$ cat config.mk
export PLATFORM = asap7
export DESIGN_NAME = ws2812b_in_module
export DESIGN_NICKNAME = d
export VERILOG_FILES = /design/src/rtl/ws2812b_in_module.sv
export SDC_FILE = /design/constraint.sdc
export NUM_CORES = 1
export LEC_CHECK = 0
export BUFFER_PORTS_ARGS = -buffer_cell BUFx2_ASAP7_75t_R
export CORE_ASPECT_RATIO = 0.9
export CORE_MARGIN = 2
export CORE_UTILIZATION = 40
export CORNER = TC
export DETAILED_ROUTE_END_ITERATION = 12
export GPL_TIMING_DRIVEN = 0
export SLEW_MARGIN = 20
export SYNTH_ARGS = -nofsm -noshare
export SYNTH_HDL_FRONTEND = slang
export SYNTH_SLANG_ARGS = --single-unit
$ cat constraint.sdc
# times in ps, capacitances in fF
create_clock -name clk -period 440 [get_ports clk]
set_input_delay 22 -clock clk [delete_from_list [all_inputs] [get_ports clk]]
set_output_delay 22 -clock clk [all_outputs]
set_load 5 [all_outputs]
$ cat src/rtl/ws2812b_in_module.sv
// WS2812B single-wire receiver: decodes 24-bit MSB-first words and detects the latch gap.
// Define WS2812B_IN_FORWARD_EN to build the chained-LED pass-through on ws2812b_dout.
//
// state   | meaning
// --------+-----------------------------------------------------------
// ST_SYNC | waiting for a full latch gap before trusting the line
// ST_LOW  | line low between pulses; watching for rise or latch gap
// ST_HIGH | line high; measuring pulse width for the bit decision
module ws2812b_in_module #(
   parameter int CYCLES_BIT_THRESH = 5,
   parameter int CYCLES_HIGH_MAX   = 12,
   parameter int CYCLES_RET_MIN    = 200
) (
   input  logic        clk,
   input  logic        reset,
   input  logic        ws2812b_din,
   output logic [23:0] bitstream,
   output logic        bitstream_valid,
   output logic        frame_end,
   output logic        rx_error,
   output logic [7:0]  word_count,
   output logic        ws2812b_dout,
   output logic [3:0]  debug_info
);

   localparam int LOW_W  = $clog2(CYCLES_RET_MIN + 1);
   localparam int HIGH_W = $clog2(CYCLES_HIGH_MAX + 1);
   localparam logic [LOW_W-1:0]  RET_MIN    = LOW_W'(CYCLES_RET_MIN);
   localparam logic [HIGH_W-1:0] HIGH_MAX   = HIGH_W'(CYCLES_HIGH_MAX);
   localparam logic [HIGH_W-1:0] BIT_THRESH = HIGH_W'(CYCLES_BIT_THRESH);

   typedef enum logic [1:0] {ST_SYNC, ST_LOW, ST_HIGH} state_t;

   state_t              state, state_nxt;
   logic                din_meta, din_sync, din_prev;
   logic [LOW_W-1:0]    low_cnt, low_nxt;
   logic [HIGH_W-1:0]   high_cnt, high_nxt;
   logic [4:0]          bit_cnt, bit_nxt;
   logic [22:0]         shreg, shreg_nxt;
   logic [7:0]          word_cnt, word_nxt;
   logic [23:0]         bitstream_q, bitstream_nxt;
   logic                valid_q, valid_nxt;
   logic                fe_q, fe_nxt;
   logic                err_q, err_nxt;
   logic                rise, fall, bit_val;

   assign rise    = din_sync & ~din_prev;
   assign fall    = ~din_sync & din_prev;
   assign bit_val = (high_cnt >= BIT_THRESH);

   always_ff @(posedge clk) begin
      if (reset) begin
         din_meta    <= 1'b0;
         din_sync    <= 1'b0;
         din_prev    <= 1'b0;
         state       <= ST_SYNC;
         low_cnt     <= '0;
         high_cnt    <= '0;
         bit_cnt     <= '0;
         shreg       <= '0;
         word_cnt    <= '0;
         bitstream_q <= '0;
         valid_q     <= 1'b0;
         fe_q        <= 1'b0;
         err_q       <= 1'b0;
      end else begin
         din_meta    <= ws2812b_din;
         din_sync    <= din_meta;
         din_prev    <= din_sync;
         state       <= state_nxt;
         low_cnt     <= low_nxt;
         high_cnt    <= high_nxt;
         bit_cnt     <= bit_nxt;
         shreg       <= shreg_nxt;
         word_cnt    <= word_nxt;
         bitstream_q <= bitstream_nxt;
         valid_q     <= valid_nxt;
         fe_q        <= fe_nxt;
         err_q       <= err_nxt;
      end
   end

   always_comb begin
      state_nxt     = state;
      low_nxt       = low_cnt;
      high_nxt      = high_cnt;
      bit_nxt       = bit_cnt;
      shreg_nxt     = shreg;
      word_nxt      = word_cnt;
      bitstream_nxt = bitstream_q;
      valid_nxt     = 1'b0;
      fe_nxt        = 1'b0;
      err_nxt       = 1'b0;
      case (state)
         ST_SYNC: begin
            if (din_sync) begin
               low_nxt = '0;
            end else if (low_cnt == RET_MIN - LOW_W'(1)) begin
               // Enter LOW already saturated so this gap raises no latch event
               low_nxt   = RET_MIN;
               state_nxt = ST_LOW;
            end else begin
               low_nxt = low_cnt + LOW_W'(1);
            end
         end
         ST_LOW: begin
            if (rise) begin
               state_nxt = ST_HIGH;
               high_nxt  = HIGH_W'(1);
               low_nxt   = '0;
            end else if (low_cnt != RET_MIN) begin
               low_nxt = low_cnt + LOW_W'(1);
               if (low_cnt == RET_MIN - LOW_W'(1)) begin
                  if (bit_cnt != 5'd0) begin
                     err_nxt = 1'b1;
                  end else if (word_cnt != 8'd0) begin
                     fe_nxt = 1'b1;
                  end
                  bit_nxt  = '0;
                  word_nxt = '0;
               end
            end
         end
         ST_HIGH: begin
            if (fall) begin
               shreg_nxt = {shreg[21:0], bit_val};
               if (bit_cnt == 5'd23) begin
                  bitstream_nxt = {shreg, bit_val};
                  valid_nxt     = 1'b1;
                  bit_nxt       = '0;
                  if (word_cnt != 8'hFF) begin
                     word_nxt = word_cnt + 8'd1;
                  end
               end else begin
                  bit_nxt = bit_cnt + 5'd1;
               end
               // The falling-edge sample is the first low cycle of the gap
               low_nxt   = LOW_W'(1);
               state_nxt = ST_LOW;
            end else if (high_cnt >= HIGH_MAX) begin
               err_nxt   = 1'b1;
               bit_nxt   = '0;
               word_nxt  = '0;
               low_nxt   = '0;
               state_nxt = ST_SYNC;
            end else begin
               high_nxt = high_cnt + HIGH_W'(1);
            end
         end
         default: begin
            state_nxt = ST_SYNC;
         end
      endcase
   end

`ifdef WS2812B_IN_FORWARD_EN
   logic fwd_active;

   // Forwarding opens after the first word of a frame and closes at its end
   always_ff @(posedge clk) begin
      if (reset) begin
         fwd_active <= 1'b0;
      end else if (err_nxt || fe_nxt) begin
         fwd_active <= 1'b0;
      end else if (valid_nxt) begin
         fwd_active <= 1'b1;
      end
   end

   assign ws2812b_dout = fwd_active & din_prev;
`else
   assign ws2812b_dout = 1'b0;
`endif

   assign bitstream       = bitstream_q;
   assign bitstream_valid = valid_q;
   assign frame_end       = fe_q;
   assign rx_error        = err_q;
   assign word_count      = word_cnt;
   assign debug_info      = {din_sync, valid_q, fe_q, err_q};

endmodule

$ cat asap7_excerpts/config.mk
# Some lines of asap7/config.mk
# The design's config.mk overrides what is set with ?=.
export DONT_USE_CELLS          = *x1p*_ASAP7* *xp*_ASAP7*
export DONT_USE_CELLS          += SDF* ICG*
export IO_PLACER_H             ?= M4
export IO_PLACER_V             ?= M5
export PLACE_DENSITY ?= 0.60
export MIN_ROUTING_LAYER       ?= M2
export MIN_CLK_ROUTING_LAYER   ?= M4
export MAX_ROUTING_LAYER       ?= M7
$ cat asap7_excerpts/tech.lef
# Some lines of asap7/lef/asap7_tech_1x_201209.lef
LAYER M2
  TYPE ROUTING ;
  DIRECTION HORIZONTAL ;
  WIDTH 0.018 ;
  PITCH 0.045 0.036 ;
END M2
LAYER M3
  TYPE ROUTING ;
  DIRECTION VERTICAL ;
  PITCH 0.036 ;
  WIDTH 0.018 ;
END M3
LAYER M4
  TYPE ROUTING ;
  DIRECTION HORIZONTAL ;
  PITCH 0.048 ;
  WIDTH 0.024 ;
END M4
LAYER M5
  TYPE ROUTING ;
  DIRECTION VERTICAL ;
  PITCH 0.048 ;
  WIDTH 0.024 ;
END M5
LAYER M6
  TYPE ROUTING ;
  DIRECTION HORIZONTAL ;
  PITCH 0.064 ;
  WIDTH 0.032 ;
END M6
LAYER M7
  TYPE ROUTING ;
  DIRECTION VERTICAL ;
  PITCH 0.064 ;
  WIDTH 0.032 ;
  TYPE ROUTING ;
  DIRECTION VERTICAL ;
END M7
# Some lines of asap7/lef/asap7sc7p5t_28_R_1x_220121a.lef
SITE asap7sc7p5t
  CLASS CORE ;
  SIZE 0.054 BY 0.270 ;
END asap7sc7p5t
$ cat asap7_excerpts/setRC.tcl
# Some lines of asap7/setRC.tcl
# Resistance in kohm and capacitance in fF, per um of wire. Final timing uses extracted values instead.
set_layer_rc -layer M2 -resistance 4.62311E-02 -capacitance 1.84542E-01
set_layer_rc -layer M3 -resistance 3.63251E-02 -capacitance 1.53955E-01
set_layer_rc -layer M4 -resistance 2.03083E-02 -capacitance 1.89434E-01
set_layer_rc -layer M5 -resistance 1.93005E-02 -capacitance 1.71593E-01
set_layer_rc -layer M6 -resistance 1.18619E-02 -capacitance 1.76146E-01
set_layer_rc -layer M7 -resistance 1.25311E-02 -capacitance 1.47030E-01
set_wire_rc -signal -resistance 3.23151E-02 -capacitance 1.73323E-01
set_wire_rc -clock -resistance 5.13971E-02 -capacitance 1.44549E-01
$ cat asap7_excerpts/cells.lib
/* Excerpt of the cell library that the flow read, with its values unchanged. Cells: for some kinds
   of gate, the type with the most total area after synthesis of run 1. Some cells of the worst
   setup path after layout of run 1 are included. Delay tables are given for some arcs of that path,
   cut to the rows and columns near its slews and loads. Of an arc's conditions, only those that set
   its delay on the path are kept. Units and nominal conditions, the same in each file, are given
   once. Everything else is left out. */
/* asap7/lib/NLDM/asap7sc7p5t_AO_RVT_TT_nldm_211120.lib.gz */
library (asap7sc7p5t_AO_RVT_TT_nldm_211120) {
  delay_model : table_lookup;
  capacitive_load_unit (1,ff);
  leakage_power_unit : "1pW";
  time_unit : "1ps";
  voltage_unit : "1V";
  nom_temperature : 25;
  nom_voltage : 0.7;
  operating_conditions (PVT_0P7V_25C) {
    process : 1;
    temperature : 25;
    voltage : 0.7;
  }
  lu_table_template (delay_template_7x7_x1) {
    variable_1 : input_net_transition;
    variable_2 : total_output_net_capacitance;
  }
  cell (AO21x1_ASAP7_75t_R) {
    area : 0.08748;
    pin (Y) {
      direction : output;
      function : "(A1 * A2) + (B)";
      max_capacitance : 46.08;
      timing () {
        related_pin : "B";
        timing_sense : positive_unate;
        timing_type : combinational;
        when : "(!A1 * A2)";
        cell_fall (delay_template_7x7_x1) {
          index_1 ("10, 20");
          index_2 ("0.72, 1.44");
          values ( \
            "22.0584, 25.1099", \
            "24.6174, 27.6486" \
          );
        }
      }
    }
    pin (A1) {
      direction : input;
      capacitance : 0.556025;
      rise_capacitance : 0.556025;
      fall_capacitance : 0.547479;
    }
    pin (A2) {
      direction : input;
      capacitance : 0.57002;
      rise_capacitance : 0.57002;
      fall_capacitance : 0.56961;
    }
    pin (B) {
      direction : input;
      capacitance : 0.570737;
      rise_capacitance : 0.56451;
      fall_capacitance : 0.570737;
    }
  }
  cell (AO221x1_ASAP7_75t_R) {
    area : 0.1458;
    pin (Y) {
      direction : output;
      function : "(A1 * A2) + (B1 * B2) + (C)";
      max_capacitance : 46.08;
      timing () {
        related_pin : "C";
        timing_sense : positive_unate;
        timing_type : combinational;
        when : "(A1 * !A2 * B1 * !B2)";
        cell_fall (delay_template_7x7_x1) {
          index_1 ("20, 40");
          index_2 ("0.72, 1.44, 2.88");
          values ( \
            "33.0316, 36.6469, 42.5917", \
            "37.7708, 41.3825, 47.3508" \
          );
        }
      }
    }
    pin (A1) {
      direction : input;
      capacitance : 0.47191;
      rise_capacitance : 0.464921;
      fall_capacitance : 0.47191;
    }
    pin (A2) {
      direction : input;
      capacitance : 0.437606;
      rise_capacitance : 0.435392;
      fall_capacitance : 0.437606;
    }
    pin (B1) {
      direction : input;
      capacitance : 0.517836;
      rise_capacitance : 0.517645;
      fall_capacitance : 0.517836;
    }
    pin (B2) {
      direction : input;
      capacitance : 0.484954;
      rise_capacitance : 0.484954;
      fall_capacitance : 0.479405;
    }
    pin (C) {
      direction : input;
      capacitance : 0.481658;
      rise_capacitance : 0.475252;
      fall_capacitance : 0.481658;
    }
  }
}
/* asap7/lib/NLDM/asap7sc7p5t_INVBUF_RVT_TT_nldm_220122.lib.gz */
library (asap7sc7p5t_INVBUF_RVT_TT_nldm_211120) {
  lu_table_template (delay_template_7x7_x1) {
    variable_1 : input_net_transition;
    variable_2 : total_output_net_capacitance;
  }
  cell (BUFx6f_ASAP7_75t_R) {
    area : 0.1458;
    pin (Y) {
      direction : output;
      function : "A";
      max_capacitance : 184.32;
      timing () {
        related_pin : "A";
        timing_sense : positive_unate;
        timing_type : combinational;
        cell_fall (delay_template_7x7_x1) {
          index_1 ("10, 20, 40, 80");
          index_2 ("2.88, 5.76, 11.52, 23.04");
          values ( \
            "17.6858, 19.9362, 23.7036, 30.4251", \
            "21.2604, 23.4789, 27.2467, 33.9522", \
            "27.2737, 29.6023, 33.501, 40.2615", \
            "35.5785, 38.1133, 42.1747, 49.1103" \
          );
        }
      }
    }
    pin (A) {
      direction : input;
      capacitance : 1.20287;
      rise_capacitance : 1.20169;
      fall_capacitance : 1.20287;
    }
  }
  cell (INVx1_ASAP7_75t_R) {
    area : 0.04374;
    leakage_power () {
      value : 51.1588;
    }
    pin (Y) {
      direction : output;
      function : "!A";
      max_capacitance : 46.08;
    }
    pin (A) {
      direction : input;
      capacitance : 0.619928;
      rise_capacitance : 0.619928;
      fall_capacitance : 0.619647;
    }
  }
}
/* asap7/lib/NLDM/asap7sc7p5t_OA_RVT_TT_nldm_211120.lib.gz */
library (asap7sc7p5t_OA_RVT_TT_nldm_211120) {
  lu_table_template (delay_template_7x7_x1) {
    variable_1 : input_net_transition;
    variable_2 : total_output_net_capacitance;
  }
  cell (OA211x2_ASAP7_75t_R) {
    area : 0.11664;
    leakage_power () {
      value : 158.446;
    }
    pin (Y) {
      direction : output;
      function : "(A1 * B * C) + (A2 * B * C)";
      max_capacitance : 92.16;
      timing () {
        related_pin : "B";
        timing_sense : positive_unate;
        timing_type : combinational;
        when : "(A1 * A2 * C)";
        cell_fall (delay_template_7x7_x1) {
          index_1 ("5, 10, 20");
          index_2 ("1.44, 2.88");
          values ( \
            "35.09, 39.0991", \
            "36.8354, 40.8781", \
            "40.1358, 44.159" \
          );
        }
      }
    }
    pin (A1) {
      direction : input;
      capacitance : 0.488092;
      rise_capacitance : 0.483123;
      fall_capacitance : 0.488092;
    }
    pin (A2) {
      direction : input;
      capacitance : 0.516908;
      rise_capacitance : 0.516651;
      fall_capacitance : 0.516908;
    }
    pin (B) {
      direction : input;
      capacitance : 0.393812;
      rise_capacitance : 0.393812;
      fall_capacitance : 0.387549;
    }
    pin (C) {
      direction : input;
      capacitance : 0.404454;
      rise_capacitance : 0.404454;
      fall_capacitance : 0.395856;
    }
  }
}
/* asap7/lib/NLDM/asap7sc7p5t_SEQ_RVT_TT_nldm_220123.lib */
library (asap7sc7p5t_SEQ_RVT_TT_nldm_220123) {
  lu_table_template (delay_template_7x7) {
    variable_1 : input_net_transition;
    variable_2 : total_output_net_capacitance;
  }
  cell (DFFHQNx1_ASAP7_75t_R) {
    area : 0.2916;
    leakage_power () {
      value : 229.737;
    }
    pin (QN) {
      direction : output;
      function : "IQN";
      max_capacitance : 46.08;
      timing () {
        related_pin : "CLK";
        timing_sense : non_unate;
        timing_type : rising_edge;
        cell_fall (delay_template_7x7) {
          index_1 ("10, 20, 40");
          index_2 ("0.72, 1.44, 2.88");
          values ( \
            "47.1353, 52.3665, 60.6831", \
            "50.4067, 55.6394, 63.9543", \
            "56.0443, 61.2689, 69.5821" \
          );
        }
      }
    }
    pin (CLK) {
      direction : input;
      capacitance : 0.474736;
      rise_capacitance : 0.474467;
      fall_capacitance : 0.474736;
    }
    pin (D) {
      direction : input;
      capacitance : 0.558822;
      rise_capacitance : 0.558822;
      fall_capacitance : 0.555706;
    }
    ff (IQN,IQNN) {
      clocked_on : "CLK";
      next_state : "!D";
    }
  }
}
/* asap7/lib/NLDM/asap7sc7p5t_SIMPLE_RVT_TT_nldm_211120.lib.gz */
library (asap7sc7p5t_SIMPLE_RVT_TT_nldm_211120) {
  lu_table_template (delay_template_7x7_x1) {
    variable_1 : input_net_transition;
    variable_2 : total_output_net_capacitance;
  }
  cell (OR2x2_ASAP7_75t_R) {
    area : 0.08748;
    pin (Y) {
      direction : output;
      function : "(A) + (B)";
      max_capacitance : 92.16;
      timing () {
        related_pin : "A";
        timing_sense : positive_unate;
        timing_type : combinational;
        cell_fall (delay_template_7x7_x1) {
          index_1 ("10, 20");
          index_2 ("1.44, 2.88, 5.76");
          values ( \
            "24.6665, 28.09, 33.7801", \
            "27.2694, 30.695, 36.3814" \
          );
        }
      }
    }
    pin (A) {
      direction : input;
      capacitance : 0.506717;
      rise_capacitance : 0.495458;
      fall_capacitance : 0.506717;
    }
    pin (B) {
      direction : input;
      capacitance : 0.520764;
      rise_capacitance : 0.520764;
      fall_capacitance : 0.519559;
    }
  }
}
* Cells and area after synthesis of run 1, for the excerpt's cell types *
cells by type
  cell                           count  area of all instances (um^2)
  DFFHQNx1                       80     23.328
  OA211x2                        55     6.415
  INVx1                          77     3.368
  AO21x1                         16     1.400
  OR2x2                          9      0.787
  BUFx6f                         2      0.292
  AO221x1                        1      0.146
  types not in the excerpt (23)  175    16.344
  all cells                      415    52.080

* Cell delays on the worst setup path of the routed design of run 1 *
Loads are pin plus wire capacitance. Wire resistance can move a delay away from a plain table lookup.

launch
  kind = reg2reg
  clock arrival at the launching flip-flop = 63.2 ps

arcs
  cell      arc        edges         input wire delay (ps)  slew at the input (ps)  fanout  output load (fF)  arc delay (ps)  arrival at the output (ps)
  DFFHQNx1  CLK to QN  rise to fall  0.0                    23.1                    1       1.24              55.0            118.2
  BUFx6f    A to Y     fall to fall  0.1                    23.1                    7       5.70              24.2            142.4
  OR2x2     A to Y     fall to fall  0.6                    11.8                    1       0.57              23.1            166.1
  OR5x1     C to Y     fall to fall  0.0                    9.3                     4       3.74              59.0            225.1
  AO32x2    B1 to Y    fall to fall  0.7                    39.1                    6       4.95              54.4            280.2
  AO221x1   C to Y     fall to fall  0.8                    28.0                    1       1.44              38.5            319.5
  BUFx6f    A to Y     fall to fall  0.1                    17.4                    10      9.41              24.3            343.8
  AO21x1    B to Y     fall to fall  1.4                    17.3                    2       1.26              26.1            371.4
  OA211x2   B to Y     fall to fall  0.0                    13.9                    1       0.64              35.9            407.3

at the end point
  arrival = 407.4 ps
  required time = 500.2 ps
  setup slack = 92.9 ps

==> flow_results.org, run 1 <==
** Finish
- Layout net count :: approximately 470
- In the final layout, the share of cells above drive strength 1 is 37.05%.
- Number of fillers in the final layout :: slightly below 700
- Cells fill between 40% and 50% of the core in the end.
- Diodes inserted :: 0
- Post-synthesis to final-layout area growth :: 13.69%
- For this run, the number of standard cells in the final layout without fillers is about 550.

** Power
- Of the total power, the share spent switching nets is between 20% and 30%.
- Power, Total :: between 0.0003 and 0.0004 W
- LEAKAGE :: between 50 and 60 nW
- Power density over the cells :: between 6000 and 7000 mW/mm^2
- IR drop worst, VDD :: between 2000 and 2500 uV
- Per report_power, the combinational group accounts for 3.1% of the total.
- The clock network burns between 30% and 40% of the power.
- The internal portion of the total power is roughly 0.00028 W.
- Sequential Power Share :: between 60% and 70%
- Psw :: between 0.00007 and 0.00008 W

** Timing
- Transition time of the tightest slew-check pin :: 65.12 ps
- Fmax :: a little under 3000 MHz
- Number of max-slew violations in the final report :: 0
- Worst hold margin :: ~9.8 ps
- The worst path uses between 70 and 80% of the clock period.
- Setup violations remaining at the end of the flow were counted as 0.
- The smallest clock period supported by the final layout is computed as 347.1 ps.
- In the final timing run, aggregate negative setup slack is 0 ps.
- Worst slew slack as a fraction of its limit :: around four fifths
- Worst-case clock skew :: around 4.1 ps
- Final hold violations :: 0
- Setup repair after global routing left no endpoint under its margin.

** Yosys
- Synthesis-stage register bit count :: 80
- The cell area that synthesis handed to floorplanning was between 50 and 60 sq um.
- Of all flip-flops after synthesis, the portion carrying an async set or reset was 0%.
- Synth Instances :: 415
- For this run, the number of Yosys warnings is 1.
- In the synthesized netlist the dominant register cell turns out to be DFFHQNx1_ASAP7_75t_R.
- Number of library cell types mapped by synthesis :: 30
- Mapped Avg Cell Area :: ~0.13 sq um
- Nets in the synthesized netlist :: approximately 420
- After synthesis, flip-flops and latches occupy ~45% of the total area.

** Clock network
- Counting every sink on the clock net gives 80.
- # H-tree levels :: 3
- Clock-pin slew of the registers on the worst-case setup and hold paths :: about 23 ps
- TritonCTS built the clock tree.
- Cell chosen for the clock root :: BUFx4_ASAP7_75t_R
- Counting along the longest clock path gives a buffer depth of 2.
- Total clock buffers created by CTS :: 9
- The later pin in the worst-skew pair is clocked with a latency of roughly 64 ps.

** Routing
- Number of remaining DRC errors :: 0
- The detailed router put a total of roughly 490 um of wire on M2.
- Wire length reported by the detailed router :: about 1.0 mm
- Summed over all nets, wire length on M3 after detailed routing comes to about 420 um.
- The first detailed-routing pass took 2 iterations.
- Using the TritonRoute via totals, the vias-per-cell ratio works out to around 6.6.
- Detailed routing placed a total of 84 um of wire on M4.
- Iteration-0 DRC Markers :: about 120
- Routed Antenna Nets :: 0
- Overall via count from detail_route :: 3625
- After detailed routing, the average wire length per cell comes to about 1.8 um.

** Global route
- Total Routing Usage GR :: under 10%
- Global routing finished with a remaining overflow of 0.
- The first global-routing pass estimated 1.613 mm of wire.
- Pin count of the biggest net entering global routing :: 13
- The number of global-route vias before repair was roughly 3200.

** Setup path
- The worst setup path is of the reg2reg kind.
- STA puts the critical path data required time at between 500 and 600 ps.
- STA classifies the critical path endpoint as a flop.
- In this run the worst path has a maximum fanout of 10.
- For the worst setup path, the data arrival time is 407 ps.
- The worst setup path is launched from a flop.

** Floorplan
- Placeable core region :: around 130 sq um
- The die is roughly 16 um wide.
- The die is ~15 um tall.
- Die area :: about 240 sq um
- The floorplan has 39 rows.
- Number of top-level design ports :: 43
- Starting density of the core :: about 41%

** Placement
- After legalization and detailed placement, the total HPWL measured about 730 um.
- The number of placed instances, taps included, is between 500 and 600.
- Buffers on Ports :: 40
- Placer Congestion :: about 0.57

** Run status
- The run finished with clean final reports.

** Job
- MaxCap Viol Count :: 0

** Worst hold path
- The tightest min-delay check is of the in2reg type.
==> flip-flops by register name, indices dropped and copies added (netlist names), 2 cells and up <==
register and cells:
bit_cnt 5, bitstream 24, high_cnt 4, low_cnt 8
shreg 23, state 2, word_count 8
==> metal layers <==
layer	global-route usage (%)	vias to the layer above	share of wire, %
M7	0	-	0
M6	0	0	0
M5	1.562	0	2.3
M4	2.650	26	8.3
M3	8.804	152	42
M2	12.68	1944	48
M1	-	1503	-
==> cells in the final DEF, fill, tap and decap left out, types with 2 or more instances in the layout <==
master / Yosys / layout
NAND2x1_ASAP7_75t_R: 31 / 31
AND2x2_ASAP7_75t_R: 11 / 11
AO21x1_ASAP7_75t_R: 16 / 16
INVx1_ASAP7_75t_R: 77 / 77
NOR3x1_ASAP7_75t_R: 2 / 2
BUFx4_ASAP7_75t_R: 0 / 9
OA21x2_ASAP7_75t_R: 2 / 2
OR3x1_ASAP7_75t_R: 38 / 38
OA211x2_ASAP7_75t_R: 55 / 55
AOI21x1_ASAP7_75t_R: 5 / 5
NOR2x1_ASAP7_75t_R: 11 / 11
OR4x1_ASAP7_75t_R: 5 / 5
OAI21x1_ASAP7_75t_R: 8 / 8
BUFx6f_ASAP7_75t_R: 2 / 2
DFFHQNx1_ASAP7_75t_R: 80 / 80
AND3x1_ASAP7_75t_R: 12 / 12
OA33x2_ASAP7_75t_R: 2 / 2
AND4x1_ASAP7_75t_R: 4 / 4
OR2x2_ASAP7_75t_R: 9 / 9
AO32x1_ASAP7_75t_R: 4 / 4
BUFx2_ASAP7_75t_R: 28 / 74
AND5x1_ASAP7_75t_R: 3 / 3
INVx3_ASAP7_75t_R: 0 / 2
BUFx4f_ASAP7_75t_R: 0 / 2
XOR2x2_ASAP7_75t_R: 2 / 2
==> cell type report <==
| type | instances | area, sq um | area share, % |
|---|---|---|---|
| repair buffers | 45 | 3.281 | 5.541 |
| inverters | 77 | 3.368 | 5.688 |
| clock inverters | 2 | 0.1458 | 0.2462 |
| flip-flops and latches | 80 | 23.33 | 39.40 |
| plain buffers | 31 | 2.420 | 4.088 |
| well taps | 78 | 2.274 | 3.841 |
| clock buffers | 13 | 1.429 | 2.413 |
| tie cells | 1 | 0.04374 | 0.07387 |
| multi-input cells | 226 | 22.92 | 38.71 |
==> critical path: stages, from the launching register on <==
cell                  delay, ps
DFFHQNx1_ASAP7_75t_R         55
BUFx6f_ASAP7_75t_R           24
OR2x2_ASAP7_75t_R            23
OR5x1_ASAP7_75t_R            59
AO32x2_ASAP7_75t_R           54
AO221x1_ASAP7_75t_R          39
BUFx6f_ASAP7_75t_R           24
AO21x1_ASAP7_75t_R           26
OA211x2_ASAP7_75t_R          36
==> cells by family after synthesis <==
| logic type | Yosys count | synth area share, % |
|---|---|---|
| AO/OA/AOI/OAI | 95 | 20.74 |
| XOR/XNOR | 3 | 0.9239 |
| buffers and inverters | 108 | 11.11 |
| flip-flops | 80 | 44.79 |
| other | 1 | 0.08399 |
| AND/OR/NAND/NOR | 128 | 22.34 |
==> metrics by stage <==
step / worst slack [ps] / area, sq um
3_3_place_gp: 100.2 / 57.27
4_1_cts: 94.54 / 59.21
6_report: 92.87 / 59.21
2_1_floorplan: 115.9 / 52.08
3_5_place_dp: 100.2 / 57.27
5_1_grt: 83.70 / 59.21
==> power by group through the flow <==
| stage | registers, W | logic, W | clock network (W) |
|---|---|---|---|
| 2_1_floorplan | 0.000225 | 0.00000871 | 0 |
| 3_3_place_gp | 0.000225 | 0.0000104 | 0 |
| 3_5_place_dp | 0.000225 | 0.0000106 | 0 |
| 4_1_cts | 0.000216 | 0.0000113 | 0.000133 |
| 5_1_grt | 0.000216 | 0.0000120 | 0.000140 |
| 6_report | 0.000216 | 0.0000112 | 0.000130 |
==> path summary, 6_finish.rpt <==
kind,to,depth (start not counted),from,slack (ps)
hold / removal,din_meta$_SDFF_PP0_,4,ws2812b_din,10
setup reg to reg,word_count[2]$_SDFFE_PP0P_,8,low_cnt[0]$_SDFFE_PP0P_,93
hold reg to reg,din_sync$_SDFF_PP0_,1,din_meta$_SDFF_PP0_,51
setup / recovery,word_count[2]$_SDFFE_PP0P_,8,low_cnt[0]$_SDFFE_PP0P_,93
==> synthesized netlist by cell type (3+ instances only) <==
cell / instances / area share, %
INVx1_ASAP7_75t_R: 77 / 6.5
OR2x2_ASAP7_75t_R: 9 / 1.5
AND3x1_ASAP7_75t_R: 12 / 2.0
AND2x2_ASAP7_75t_R: 11 / 1.8
OA211x2_ASAP7_75t_R: 55 / 12
OR3x1_ASAP7_75t_R: 38 / 6.4
OAI21x1_ASAP7_75t_R: 8 / 1.8
NOR2x1_ASAP7_75t_R: 11 / 1.8
DFFHQNx1_ASAP7_75t_R: 80 / 45
NAND2x1_ASAP7_75t_R: 31 / 5.2
AO32x1_ASAP7_75t_R: 4 / 0.90
AND4x1_ASAP7_75t_R: 4 / 0.78
OR4x1_ASAP7_75t_R: 5 / 0.98
AOI21x1_ASAP7_75t_R: 5 / 1.1
AND5x1_ASAP7_75t_R: 3 / 0.67
BUFx2_ASAP7_75t_R: 28 / 3.9
AO21x1_ASAP7_75t_R: 16 / 2.7
==> what timing repair did <==
action / CTS / global route
gates resized for setup: 0 / 0
hold endpoints to repair: 5 / 0
hold buffers: 5 / 0
endpoints found under the setup margin: 0 / 0
setup buffers: 0 / 0
No activity file was read; power rests on OpenSTA's default activity.
==> run 2, diff against run 1 <==
==> constraint.sdc (replaced) <==
# times in ps, capacitances in fF
create_clock -name clk -period 320 [get_ports clk]
set_input_delay 16 -clock clk [delete_from_list [all_inputs] [get_ports clk]]
set_output_delay 16 -clock clk [all_outputs]
set_load 5 [all_outputs]
==> flow_results.org, run 2 (same netlist as run 1, synthesis figures left out) <==
** Run status
- The flow ran to the end, and the final reports show no timing, DRC or antenna violations.

** Floorplan
- Cell Rows :: 39
- Number of top-level design ports :: 43
- For this configuration, the core starts out at a cell density of between 40% and 50%.
- The die is roughly 15 um tall.
- From left edge to right edge, the die measures around 16 um.
- The floorplan step defined a core boundary enclosing between 100 and 150 sq um.
- Die area :: 237.6 sq um

** Finish
- The filler cells instantiated in the layout total a little under 700.
- Post-synthesis to final-layout area growth :: 15.31%
- Fraction of layout cells with a size suffix above 1 :: about two fifths
- Number of flip-flops in the largest register :: 24
- The count of cells in the finished layout, fillers not included, comes to 560.
- Layout net count :: 480
- Diodes inserted :: 0
- Fraction of the core area covered by cells at the end of the flow :: 47.79%
- The library cell used most frequently in the layout, excluding fill and tap cells, is DFFHQNx1_ASAP7_75t_R.
- In the layout the commonest cells are DFFHQNx1_ASAP7_75t_R, INVx1_ASAP7_75t_R, BUFx2_ASAP7_75t_R.

** Power
- Power density over the cells :: around 8600 mW/mm^2
- The completed layout was analyzed and its total power is roughly 0.0005 W.
- The analysis attributes to cell leakage a power of between 60 and 70 nW.
- VDD sags by at most a little under 3000 uV.

** Global route
- Global routing used 5.134% of the available tracks.
- Global routing finished with a remaining overflow of 0.
- Global-route wire length before repair :: 1.602 mm
- The number of global-route vias before repair is approximately 3200.
- Pin count of the biggest net entering global routing :: 14

** Placement
- The congestion estimate from routability-driven global placement came to about 0.57.
- Timing analysis after detailed placement gives a worst setup slack of -19.73 ps.
- Buffers placed on the I/O ports in this run total 40.
- The HPWL after detailed placement is 725 um.
- The number of placed instances, taps included, is 533.

** Setup path
- Launching element type of the critical path :: flop
- Required time at the endpoint of the critical path :: 380 ps
- Across all register-to-register paths, the minimum setup slack is 7 ps.
- Data on the critical path arrives at its endpoint at between 300 and 400 ps.
- In this run the worst path has a maximum fanout of 5.
- By startpoint and endpoint, the worst setup path is classified as reg2reg.
- The worst setup path is captured at a flop.

** Routing
- Average routed wire per standard cell :: between 1.5 and 2 um
- Wire length reported by the detailed router :: roughly 1.0 mm
- Using the TritonRoute via totals, the vias-per-cell ratio works out to between 6 and 7.
- Overall via count from detail_route :: approximately 3700
- In this run the remaining antenna-violating nets after routing total 0.
- After detailed routing, the number of remaining DRC violations is 0.
- After the first detailed-routing iteration, the DRC count stood at roughly 130.
- The first detailed-routing pass ran for 4 iterations.

** Timing
- Number of max-slew violations in the final report :: 0
- Measured against its own limit, the worst slew margin works out to about four fifths.
- Worst-case clock skew :: ~3.8 ps
- Post-layout worst setup margin :: approximately 6.6 ps
- Fmax :: around 3200 MHz
- After layout, the worst path uses 97.93% of the clock period.
- Transition time of the tightest slew-check pin :: between 60 and 70 ps
- The hold violation total from the final report came to 0.
- Endpoints failing setup :: 0
- Final critical path time including I/O delays and setup :: roughly 310 ps
- Setup repair after global routing missed its margin :: false

** Worst hold path
- The min-delay analysis places its worst path in the category in2reg.

** Clock network
- TritonCTS built the clock tree.
- Clock latency reported for the late side of the worst-skew pair :: about 64 ps
- Clock tree synthesis inserted a total of 9 buffers.
- Clock-pin slew was measured on the worst setup and hold paths at approximately 25 ps.
- # H-tree levels :: 3
- Cell chosen for the clock root :: BUFx4_ASAP7_75t_R
- CTS Buffer Depth :: 2
- Counting every sink on the clock net gives 80.

** Job
- MaxCap Viol Count :: 0
==> run 2: through the flow <==
| step | hold WS, ps | setup TNS [ps] | cell area [sq um] |
|---|---|---|---|
| after global routing | 0.005627 | 0 | 60.06 |
| final | 2.630 | 0 | 60.06 |
| after detailed placement | 39.09 | -120.4 | 57.27 |
| after global placement | 38.91 | -114.2 | 57.27 |
| after CTS | 0.1463 | 0 | 59.88 |
| after floorplan | 22.05 | -9.119 | 52.08 |
==> run 2: report_power, final <==
part	switching (W)	internal, W	leakage (nW)
logic	0.00000945	0.00000639	41.1
clock network	0.000105	0.0000981	2.37
registers	0.000000911	0.000295	17.5
==> run 2: critical path, stage by stage (launching register included) <==
cell and delay [ps]:
DFFHQNx1_ASAP7_75t_R 63, OR2x2_ASAP7_75t_R 31, OR5x1_ASAP7_75t_R 52, AO32x2_ASAP7_75t_R 41, AO221x1_ASAP7_75t_R 39, BUFx6f_ASAP7_75t_R 23
AO21x1_ASAP7_75t_R 24, OA211x2_ASAP7_75t_R 36
==> run 2: layer usage <==
| layer | wire length [um] | GRT usage (%) | vias to the layer above |
|---|---|---|---|
| M1 | - | - | 1516 |
| M2 | 468 | 13.11 | 1953 |
| M3 | 410 | 8.182 | 192 |
| M4 | 96 | 2.081 | 38 |
| M5 | 29 | 2.032 | 2 |
| M6 | 0 | 0 | 0 |
| M7 | 0 | 0 | - |
==> run 2: cell type report <==
cell class	count	area, sq um	area share, %
inverter	77	3.383	5.632
clock buffer	13	1.618	2.695
sequential	80	23.33	38.84
multi-input combinational	226	22.92	38.16
tie	1	0.04374	0.07283
tap	78	2.274	3.787
clock inverter	3	0.2624	0.4370
buffer	30	2.333	3.884
timing repair buffer	52	3.893	6.482
==> run 2: worst paths after layout <==
kind	start	end	cells after the start
max	low_cnt[6]$_SDFFE_PP0P_	word_count[2]$_SDFFE_PP0P_	7
min	reset	bit_cnt[3]$_SDFFE_PP0P_	4
max reg2reg	low_cnt[6]$_SDFFE_PP0P_	word_count[2]$_SDFFE_PP0P_	7
min reg2reg	din_meta$_SDFF_PP0_	din_sync$_SDFF_PP0_	1
==> run 2: repair_timing <==
action,4_1_cts,5_1_grt
cloned,1,0
pin swaps,3,2
hold buffers,4,1
endpoints found under the setup margin,8,8
endpoints found under the hold margin,7,1
resized for setup,1,2
setup buffers,4,2
